## src/rtl/pixel_plotter_pkg.sv

```systemverilog
// Shared types for the pixel plotter: FSM states, skid FIFO entry layout and a saturating counter helper.
// With PIXEL_PLOTTER_BBOX_EN defined, FIFO entries also carry the unclipped x/y for bounding-box tracking.
package pixel_plotter_pkg;

  typedef enum logic [2:0] {
    IDLE,
    CLEAR,
    DRAW,
    DRAIN,
    DONE
  } state_e;

  // Must be at least the ADDR_W used by any pixel_plotter instance.
  localparam int ENTRY_ADDR_W = 12;

  typedef struct packed {
`ifdef PIXEL_PLOTTER_BBOX_EN
    logic signed [31:0] x;
    logic signed [31:0] y;
`endif
    logic [ENTRY_ADDR_W-1:0] addr;
  } fifo_entry_t;

  function automatic logic [31:0] sat_inc(input logic [31:0] v);
    return (v == 32'hFFFF_FFFF) ? v : v + 32'd1;
  endfunction

endpackage

```

## src/rtl/plotter_fifo.sv

```systemverilog
// Small first-word-fall-through synchronous FIFO; a push into a full FIFO is taken only when
// a pop happens in the same cycle. clear_i empties it and wins over push/pop.
module plotter_fifo #(
  parameter int DEPTH = 4,
  parameter int WIDTH = 8
) (
  input  logic             clk_i,
  input  logic             rst_ni,
  input  logic             clear_i,
  input  logic             push_i,
  input  logic [WIDTH-1:0] wdata_i,
  input  logic             pop_i,
  output logic [WIDTH-1:0] rdata_o,
  output logic             full_o,
  output logic             empty_o
);

  localparam int AW = $clog2(DEPTH);

  logic [WIDTH-1:0] mem_q [DEPTH];
  logic [AW:0]      wr_q, wr_d, rd_q, rd_d;
  logic             do_push, do_pop;

  assign empty_o = (wr_q == rd_q);
  assign full_o  = (wr_q[AW] != rd_q[AW]) && (wr_q[AW-1:0] == rd_q[AW-1:0]);
  assign do_pop  = pop_i && !empty_o && !clear_i;
  assign do_push = push_i && (!full_o || do_pop) && !clear_i;
  assign rdata_o = mem_q[rd_q[AW-1:0]];

  always_comb begin
    wr_d = wr_q;
    rd_d = rd_q;
    if (clear_i) begin
      wr_d = '0;
      rd_d = '0;
    end else begin
      if (do_push) wr_d = wr_q + (AW+1)'(1);
      if (do_pop)  rd_d = rd_q + (AW+1)'(1);
    end
  end

  always_ff @(posedge clk_i or negedge rst_ni) begin
    if (!rst_ni) begin
      wr_q <= '0;
      rd_q <= '0;
    end else begin
      wr_q <= wr_d;
      rd_q <= rd_d;
    end
  end

  always_ff @(posedge clk_i) begin
    if (do_push) mem_q[wr_q[AW-1:0]] <= wdata_i;
  end

endmodule

```

## src/rtl/pixel_plotter.sv

```systemverilog
// Turns a signed (x, y) coordinate stream into clipped framebuffer writes, with a clear pass per frame.
// Optional macro PIXEL_PLOTTER_BBOX_EN adds bounding-box outputs over the written pixels.
module pixel_plotter
  import pixel_plotter_pkg::*;
#(
  parameter int FB_WIDTH   = 64,
  parameter int FB_HEIGHT  = 48,
  parameter int ADDR_W     = 12,
  parameter int COLOR_W    = 8,
  parameter int FIFO_DEPTH = 4
) (
  input  logic               _clock,
  input  logic               _reset_n,
  input  logic               _start,
  input  logic [COLOR_W-1:0] color,
  input  logic [COLOR_W-1:0] bg_color,
  input  logic               _in_valid,
  input  logic signed [31:0] _in0,
  input  logic signed [31:0] _in1,
  input  logic               _in_done,
  output logic               _in_ready,
  output logic               mem_we,
  output logic [ADDR_W-1:0]  mem_addr,
  output logic [COLOR_W-1:0] mem_data,
  output logic [31:0]        pixel_count,
  output logic [31:0]        clip_count,
  output logic               _done
`ifdef PIXEL_PLOTTER_BBOX_EN
  ,
  output logic signed [31:0] bbox_xmin,
  output logic signed [31:0] bbox_xmax,
  output logic signed [31:0] bbox_ymin,
  output logic signed [31:0] bbox_ymax
`endif
);

  localparam int          N_PIX     = FB_WIDTH * FB_HEIGHT;
  localparam logic [ADDR_W-1:0] LAST_ADDR = ADDR_W'(N_PIX - 1);
  localparam int          EW        = $bits(fifo_entry_t);

  state_e             state_q, state_d;
  logic [ADDR_W-1:0]  clr_q, clr_d;
  logic [COLOR_W-1:0] color_q, color_d, bg_q, bg_d;
  logic [31:0]        pix_cnt_q, pix_cnt_d, clip_cnt_q, clip_cnt_d;

  fifo_entry_t        push_entry, head_entry;
  logic [EW-1:0]      head_vec;
  logic               fifo_push, fifo_pop, fifo_clear, fifo_full, fifo_empty;
  logic               in_bounds;

  assign in_bounds = (_in0 >= 32'sd0) && (_in0 < 32'(FB_WIDTH)) &&
                     (_in1 >= 32'sd0) && (_in1 < 32'(FB_HEIGHT));

  // Address is formed at accept time so the write side only forwards a stored value.
  always_comb begin
    push_entry      = '0;
    push_entry.addr = ENTRY_ADDR_W'(_in1 * 32'(FB_WIDTH) + _in0);
`ifdef PIXEL_PLOTTER_BBOX_EN
    push_entry.x    = _in0;
    push_entry.y    = _in1;
`endif
  end

  assign head_entry = fifo_entry_t'(head_vec);

  plotter_fifo #(
    .DEPTH (FIFO_DEPTH),
    .WIDTH (EW)
  ) u_fifo (
    .clk_i   (_clock),
    .rst_ni  (_reset_n),
    .clear_i (fifo_clear),
    .push_i  (fifo_push),
    .wdata_i (push_entry),
    .pop_i   (fifo_pop),
    .rdata_o (head_vec),
    .full_o  (fifo_full),
    .empty_o (fifo_empty)
  );

`ifdef PIXEL_PLOTTER_BBOX_EN
  logic signed [31:0] xmin_q, xmin_d, xmax_q, xmax_d, ymin_q, ymin_d, ymax_q, ymax_d;
  assign bbox_xmin = xmin_q;
  assign bbox_xmax = xmax_q;
  assign bbox_ymin = ymin_q;
  assign bbox_ymax = ymax_q;
`endif

  always_comb begin
    state_d    = state_q;
    clr_d      = clr_q;
    color_d    = color_q;
    bg_d       = bg_q;
    pix_cnt_d  = pix_cnt_q;
    clip_cnt_d = clip_cnt_q;
    fifo_push  = 1'b0;
    fifo_pop   = 1'b0;
    fifo_clear = 1'b0;
    _in_ready  = 1'b0;
    mem_we     = 1'b0;
    mem_addr   = '0;
    mem_data   = '0;
    _done      = 1'b0;
`ifdef PIXEL_PLOTTER_BBOX_EN
    xmin_d     = xmin_q;
    xmax_d     = xmax_q;
    ymin_d     = ymin_q;
    ymax_d     = ymax_q;
`endif

    case (state_q)
      CLEAR: begin
        mem_we   = 1'b1;
        mem_addr = clr_q;
        mem_data = bg_q;
        clr_d    = clr_q + ADDR_W'(1);
        if (clr_q == LAST_ADDR) state_d = DRAW;
      end
      DRAW: begin
        _in_ready = !fifo_full;
        if (_in_valid && !fifo_full) begin
          if (in_bounds) fifo_push  = 1'b1;
          else           clip_cnt_d = sat_inc(clip_cnt_q);
        end
        if (_in_done) state_d = DRAIN;
      end
      DRAIN: begin
        if (fifo_empty) state_d = DONE;
      end
      DONE: begin
        _done = 1'b1;
      end
      default: ;
    endcase

    // Write side of the skid FIFO, shared by DRAW and DRAIN.
    if ((state_q == DRAW || state_q == DRAIN) && !fifo_empty) begin
      fifo_pop  = 1'b1;
      mem_we    = 1'b1;
      mem_addr  = ADDR_W'(head_entry.addr);
      mem_data  = color_q;
      pix_cnt_d = sat_inc(pix_cnt_q);
`ifdef PIXEL_PLOTTER_BBOX_EN
      if (head_entry.x < xmin_q) xmin_d = head_entry.x;
      if (head_entry.x > xmax_q) xmax_d = head_entry.x;
      if (head_entry.y < ymin_q) ymin_d = head_entry.y;
      if (head_entry.y > ymax_q) ymax_d = head_entry.y;
`endif
    end

    // A start aborts whatever is in flight, including a pixel popping this cycle.
    if (_start) begin
      state_d    = CLEAR;
      clr_d      = '0;
      color_d    = color;
      bg_d       = bg_color;
      pix_cnt_d  = '0;
      clip_cnt_d = '0;
      fifo_clear = 1'b1;
      fifo_push  = 1'b0;
      if (fifo_pop) begin
        mem_we   = 1'b0;
        mem_addr = '0;
        mem_data = '0;
      end
      fifo_pop   = 1'b0;
`ifdef PIXEL_PLOTTER_BBOX_EN
      xmin_d     = 32'sh7FFF_FFFF;
      xmax_d     = 32'sh8000_0000;
      ymin_d     = 32'sh7FFF_FFFF;
      ymax_d     = 32'sh8000_0000;
`endif
    end
  end

  always_ff @(posedge _clock or negedge _reset_n) begin
    if (!_reset_n) begin
      state_q    <= IDLE;
      clr_q      <= '0;
      color_q    <= '0;
      bg_q       <= '0;
      pix_cnt_q  <= '0;
      clip_cnt_q <= '0;
    end else begin
      state_q    <= state_d;
      clr_q      <= clr_d;
      color_q    <= color_d;
      bg_q       <= bg_d;
      pix_cnt_q  <= pix_cnt_d;
      clip_cnt_q <= clip_cnt_d;
    end
  end

`ifdef PIXEL_PLOTTER_BBOX_EN
  always_ff @(posedge _clock or negedge _reset_n) begin
    if (!_reset_n) begin
      xmin_q <= 32'sh7FFF_FFFF;
      xmax_q <= 32'sh8000_0000;
      ymin_q <= 32'sh7FFF_FFFF;
      ymax_q <= 32'sh8000_0000;
    end else begin
      xmin_q <= xmin_d;
      xmax_q <= xmax_d;
      ymin_q <= ymin_d;
      ymax_q <= ymax_d;
    end
  end
`endif

  assign pixel_count = pix_cnt_q;
  assign clip_count  = clip_cnt_q;

endmodule

```

## config.mk

```make
export PLATFORM = ihp-sg13g2
export DESIGN_NAME = pixel_plotter
export DESIGN_NICKNAME = d
export VERILOG_FILES = /design/src/rtl/pixel_plotter_pkg.sv /design/src/rtl/plotter_fifo.sv /design/src/rtl/pixel_plotter.sv
export SDC_FILE = /design/constraint.sdc
export NUM_CORES = 1
export LEC_CHECK = 0
export ABC_AREA = 0
export ABC_CLOCK_PERIOD_IN_PS = 4100
export BUFFER_PORTS_ARGS = -buffer_cell sg13g2_buf_2
export CAP_MARGIN = 20
export CORE_MARGIN = 24
export CORE_UTILIZATION = 61
export CTS_BUF_LIST = sg13g2_buf_4
export DETAILED_ROUTE_END_ITERATION = 8
export MAX_ROUTING_LAYER = Metal4
export PLACE_DENSITY = 0.95
export SETUP_SLACK_MARGIN = 0.5
export SLEW_MARGIN = 10
export SYNTH_ARGS = -nofsm -noshare
export SYNTH_HDL_FRONTEND = slang
export SYNTH_HIERARCHICAL = 1
export SYNTH_SLANG_ARGS = --single-unit
```

## constraint.sdc

```tcl
create_clock -name _clock -period 4.1 [get_ports _clock]
set_clock_uncertainty 0.1 [all_clocks]
set_input_delay 0.41 -clock _clock [delete_from_list [all_inputs] [get_ports _clock]]
set_output_delay 0.41 -clock _clock [all_outputs]
set_load 0.03 [all_outputs]
```

==> results of run 1 <==
-- sequential cells by signal (all words and copies together) (netlist names) --
name and count:
u_fifo/rd_q 3, state_q 3, u_fifo/wr_q 3, bg_q 8
color_q 8, clip_count 32, u_fifo/mem_q 48, clr_q 12
pixel_count 32
-- placed cells by master (no fill, tap or decap), drive strengths merged, types with 18 or more instances in the layout --
cell type | Yosys | routed
and3 | 18 | 18
inv | 44 | 55
dfrbpq | 149 | 149
xnor2 | 26 | 26
xor2 | 27 | 27
nand4 | 32 | 32
nand2 | 35 | 35
a21oi | 39 | 39
nand3 | 34 | 34
nor4 | 23 | 23
o21ai | 38 | 38
or3 | 18 | 18
buf | 53 | 276
a22oi | 22 | 22
mux2 | 69 | 69
nor2 | 58 | 58
tiehi | 1 | 48
-- cell usage after synthesis, drive strengths merged, types with 23 or more instances --
library cell  count
buf              53
o21ai            38
xnor2            26
nand2            35
nor4             23
dfrbpq          149
mux2             69
nand4            32
nand3            34
inv              44
a21oi            39
nor2             58
xor2             27
-- worst max-delay path, delay by kind of cell, from the launching register on --
family                 cells  cell delay [ps]
buffers and inverters      5              810
AND/OR/NAND/NOR            2              600
flip-flops                 1              310
XOR/XNOR                   1              160
AO/OA/AOI/OAI              1              100
-- logic make-up after synthesis --
logic type,count (synthesis),synth area share
AND/OR/NAND/NOR,289,0.200
other,1,0.000501
multiplexers,81,0.118
flip-flops,149,0.504
buffers and inverters,97,0.0529
AO/OA/AOI/OAI,102,0.0715
XOR/XNOR,53,0.0531
-- where the power goes --
part	total (W)	internal, W	switching [W]
logic	0.000126	0.0000510	0.0000748
clock network	0.000816	0.000444	0.000372
registers	0.00198	0.00198	0.00000761
total	0.00293	0.00247	0.000454
-- worst paths after layout --
check                                 from                 end  slack [ps]  cells after the start
max reg2reg                 u_fifo/wr_q[0]  u_fifo/mem_q[1][4]        1440                      9
max in group asynchronous         _reset_n             bg_q[4]        2920                      4
min                               color[1]          color_q[1]         120                      2
min reg2reg                pixel_count[30]     pixel_count[30]         220                      2
max                         u_fifo/wr_q[0]         mem_data[1]        1210                      9
min in group asynchronous         _reset_n     pixel_count[20]         180                      1
-- metrics by stage --
step,power [W],setup slack [ps],hold WS (ps),cells
after floorplan,0.00206,2010,199,819
after global routing,0.00301,968,60.8,1053
after CTS,0.00293,1220,103,1053
after detailed placement,0.00213,1370,203,993
final,0.00293,1210,118,1053
after global placement,0.00213,1510,203,993
-- layout make-up --
class                   count  area [um^2]
clock buffers              49          711
clock inverters            11         59.9
fillers                   999         6270
inverters                  44          240
multi-input cells         525         6410
flip-flops and latches    149         7300
tie cells                  48          348
repair buffers            227         1960
-- routing by layer --
metal	vias to the layer above	part of all wire
Metal2	3088	0.53
Metal5	-	0
Metal1	3386	-
Metal4	0	0.046
Metal3	244	0.42
==> qor.yml, run 1 <==
status: "finished, violations left"
violations: "max-fanout violations"
wl_metal3_um: 13000
grtUsagemetal4: 0.00256
tightest_slew_ps: 483
yosys-top-cells-area: "dfrbpq_1 50%, mux2_1 8.6%, mux4_1 3.2%"
area_growth_pct: 17.6
tapcell.inserted: 0
path_clk_slew_ps: 40
diodes: 0
wl_um: 31000
place_area_um2: 16300
netlist_instances: 772
initialDrtViolationCount: 493
cp_max_fo: 8
avgRoutedWirePerCell_um: 29.4
cts_setup_buffers: 0
die_height_um: 202
cts_max_level: 5
use_metal3: 0.143
cts_tree: "done"
setup_viol: 0
antenna_left: 0
synthFlopType: "dfrbpq_1"
powerDensity_nw_per_um2: 172
num_vias: 6718
portBuffers: 171
clk_latency_ps: 390
power.leakage_nw: 492
rsz0062_at_grt: "no"
io_pins: 172
postLayoutCoreUtil: 0.731
hold_buffers: 0
max_stage_delay_ps: 420
antenna_found_initial: 0
clk_path_buf_depth: 3
drt-pass1-iter-count: 4
max-vdd-ir-drop_uv: 2400
drive_gt1_frac: 0.231
cp_common_cell: "buf_1"
drv_fanout: 1
start_util: 0.622
grt_max_degree: 17
drc: 0
design.core.area_um2: 23300
row_count: 40
max_freq_ghz: 0.347
synthDistinctLibCells: 37
yosysSeqAreaShare: 0.504
fin_nets: 1129
critPathSlowestCell: "nor3_1"
min_period_ps: 2890
yosysWarnings: 4
cp.arrival_ps: 2380
hold_path_class: "in2reg"
die_x_um: 202
avgSynthCellArea_um2: 18.8
grt_overflow_total: 0
synth_top_cell_by_area: "dfrbpq_1"
maxCapViolCount: 0
cts-resized-gates: 0
cts_made_buffers: 49
required_ps: 3590
gp_congestion: 0.773
synth_area_um2: 14500
fin_area_um2: 17000
dp_hpwl_um: 23900
start_kind: "register"
metal4_wirelength_um: 1420
worst-setup-path-type: "reg2out"
synth_top_area_share: 0.504
via_per_inst: 6.38
synth.ff_latch_count: 149
busiest_layer: "Metal2"
hold_violations: 0
first_global_vias: 6644
fin_tns_setup_ps: 0
wl_metal2_um: 16500
report.final.slew_viol_count: 0
use_metal2: 0.258
max_slew_margin: 0.807
root_buffer: "buf_4"
clock_sinks: 149
die-area_um2: 40800
critPathCaptureType: "output pin"
worstPathCellList: "xnor2_1 -> and3_1 -> nor3_1 -> buf_1 -> buf_1 -> buf_1 -> a22oi_1 -> inv_1 -> buf_2"
min_period_over_period: 0.704
grt_pass1_wl_um: 47100
groute.usage.overall: 0.135
(Power assumes the default switching activity.)
==> run 2: changes to the inputs <==
--- a/config.mk
+++ b/config.mk
@@ -5,16 +5,16 @@
 export SDC_FILE = /design/constraint.sdc
 export NUM_CORES = 1
 export LEC_CHECK = 0
-export ABC_AREA = 0
-export ABC_CLOCK_PERIOD_IN_PS = 4100
+export ABC_AREA = 1
+export ABC_CLOCK_PERIOD_IN_PS = 2800
 export BUFFER_PORTS_ARGS = -buffer_cell sg13g2_buf_2
 export CAP_MARGIN = 20
 export CORE_MARGIN = 24
-export CORE_UTILIZATION = 61
+export CORE_UTILIZATION = 58
 export CTS_BUF_LIST = sg13g2_buf_4
 export DETAILED_ROUTE_END_ITERATION = 8
 export MAX_ROUTING_LAYER = Metal4
-export PLACE_DENSITY = 0.95
+export PLACE_DENSITY = 0.9
 export SETUP_SLACK_MARGIN = 0.5
 export SLEW_MARGIN = 10
 export SYNTH_ARGS = -nofsm -noshare
==> constraint.sdc (replaced) <==
create_clock -name _clock -period 2.8 [get_ports _clock]
set_clock_uncertainty 0.1 [all_clocks]
set_input_delay 0.28 -clock _clock [delete_from_list [all_inputs] [get_ports _clock]]
set_output_delay 0.28 -clock _clock [all_outputs]
set_load 0.03 [all_outputs]
==> run 2 against run 1 <==
The run still ends with max-fanout violations unresolved. Worst hold slack worse by 84 ps. Synthesized area rose by 4.1%. Clock power up 51%. Core utilization up 0.41 points. Critical endpoint is now clip_count[30]. Largest cell class unchanged.
==> qor.yml, run 2 <==
hold_violations: 0
antenna_found_initial: 0
groute.usage.overall: 0.143
fin_nets: 1498
grt_pass1_wl_um: 54100
yosys-top-cells-area: "dfrbpq_1 48%, nand2_1 8.1%, o21ai_1 6.2%"
largest_reg_flops: 48
yosys-top-cells-count: "168 x nand2_1, 149 x dfrbpq_1, 120 x inv_1"
design.core.area_um2: 25500
root_buffer: "buf_4"
cts_tree: "done"
max_freq_ghz: 0.426
fin_tns_setup_ps: 0
clock_sinks: 149
portBuffers: 171
final_common_cell: "buf_2"
min_period_over_period: 0.839
die_x_um: 209
place_inst: 1282
max_slew_margin: 0.874
die_height_um: 209
status: "finished, violations left"
finalPower_w: 0.00474
powerDensity_nw_per_um2: 252
yosysSeqAreaShare: 0.484
synth_top_cell_by_area: "dfrbpq_1"
area_growth_pct: 24.4
grt_overflow_total: 0
clk_latency_ps: 390
min_period_ps: 2350
clk_path_buf_depth: 3
report.final.slew_viol_count: 0
synth_most_common_cell: "nand2_1"
start_util: 0.591
dp_hpwl_um: 26000
cts_max_level: 5
num-fill-cells: 1050
drv_fanout: 1
row_count: 42
gp_congestion: 0.778
first_global_vias: 8067
setup_viol: 0
wl_metal2_um: 18900
max-vdd-ir-drop_uv: 6130
metal4_wirelength_um: 2330
place_area_um2: 17000
avgRoutedWirePerCell_um: 26.5
synth_area_um2: 15100
cp.arrival_ps: 2500
grt_max_degree: 17
critPathCaptureType: "register"
drive_gt1_frac: 0.229
postLayoutCoreUtil: 0.735
start_kind: "register"
via_per_inst: 6.14
wl_um: 37800
maxCapViolCount: 0
io_pins: 172
cts_made_buffers: 49
fin_area_um2: 18800
cp_max_fo: 4
wl_metal3_um: 16500
yosysWarnings: 4
violations: "max-fanout violations"
finalNonFillerCells: 1422
antenna_left: 0
diodes: 0
required_ps: 2950
drt-pass1-iter-count: 5
num_vias: 8738
synthDistinctLibCells: 33
hold_path_class: "in2async"
worst-setup-path-type: "reg2reg"
netlist_instances: 1027
initialDrtViolationCount: 669
path_clk_slew_ps: 50
final_cell_mix: "180 x buf_2, 165 x nand2_1, 142 x dfrbpq_1"
tightest_slew_ps: 316
power.leakage_nw: 552
synthFlopType: "dfrbpq_1"
synth_top_area_share: 0.484
die-area_um2: 43800
drc: 0
rsz0062_at_grt: "yes"
avgSynthCellArea_um2: 14.7
tapcell.inserted: 0
synth.ff_latch_count: 149
-- run 2: changes by cell type in the layout (fill, tap and decap cells not counted), moves of 23 or more --
cell	change
nand2_1	+130
inv_1	+76
buf_1	+71
o21ai_1	+65
mux2_1	-61
nor2_1	+55
nand2_2	+45
nand4_1	+36
dlygate4sd3_1	+23
-- run 2: layout make-up --
cell class	instances	area (um^2)	area share
inverter	121	671	0.0358
timing repair buffer	342	3150	0.168
multi-input combinational	702	6510	0.347
tie	48	348	0.0186
sequential	149	7310	0.390
clock buffer	49	711	0.0379
clock inverter	11	59.9	0.00319
-- run 2: cells by family (layout without fill, tap and decap cells) --
group	count (synthesis)	count (layout)	synth area share
AO/OA/AOI/OAI	165	165	0.104
XOR/XNOR	19	19	0.0183
buffers and inverters	175	523	0.0870
flip-flops	149	149	0.484
multiplexers	8	8	0.00963
other	1	48	0.000481
AND/OR/NAND/NOR	510	510	0.296
-- run 2: power by group --
part	internal, W	total (W)	switching, W
sequential	0.00294	0.00296	0.0000246
clock	0.000651	0.00123	0.000576
combinational	0.000190	0.000546	0.000356
-- run 2: repair_timing --
item	4_1_cts	5_1_grt
hold endpoints to repair	32	1
pin swaps	6	27
setup buffers	10	47
gates resized for setup	10	39
hold buffers	22	1
setup endpoints to repair	74	130
-- run 2: per-layer routing --
layer,global-route usage,vias up,part of all wire
Metal5,-,-,0
Metal4,0.00177,0,0.062
Metal3,0.161,414,0.44
Metal2,0.260,4058,0.50
Metal1,-,4266,-
-- run 2: metrics by stage --
stage	hold WS, ps	setup slack [ps]
floorplan	166	744
finish	34.4	451
global route	-7.10	320
global placement	176	396
CTS	5.59	492
detailed placement	179	325
-- run 2: path summary, 6_finish.rpt --
path	startpoint	slack (ps)	end	depth (start not counted)
max	clip_count[7]	450	clip_count[30]	16
min	_reset_n	30	clip_count[28]	1
max reg2reg	clip_count[7]	450	clip_count[30]	16
min reg2reg	u_fifo/mem_q[1][9]	190	u_fifo/mem_q[1][9]	2
max in group asynchronous	_reset_n	1750	pixel_count[26]	4
min in group _clock	_in_valid	140	u_fifo/wr_q[2]	5
-- run 2: worst max-delay path: stages, from the launching register on --
cell and delay [ps]:
dfrbpq_1 230, nand2_1 100, inv_1 50, nand4_1 170, nor3_2 130, nand4_1 190
nor3_2 150, nand4_1 190, nor3_2 140, buf_1 110, buf_1 80, buf_1 70
inv_1 70, nor2_2 90, nand3_1 150, o21ai_1 150, a21oi_1 60
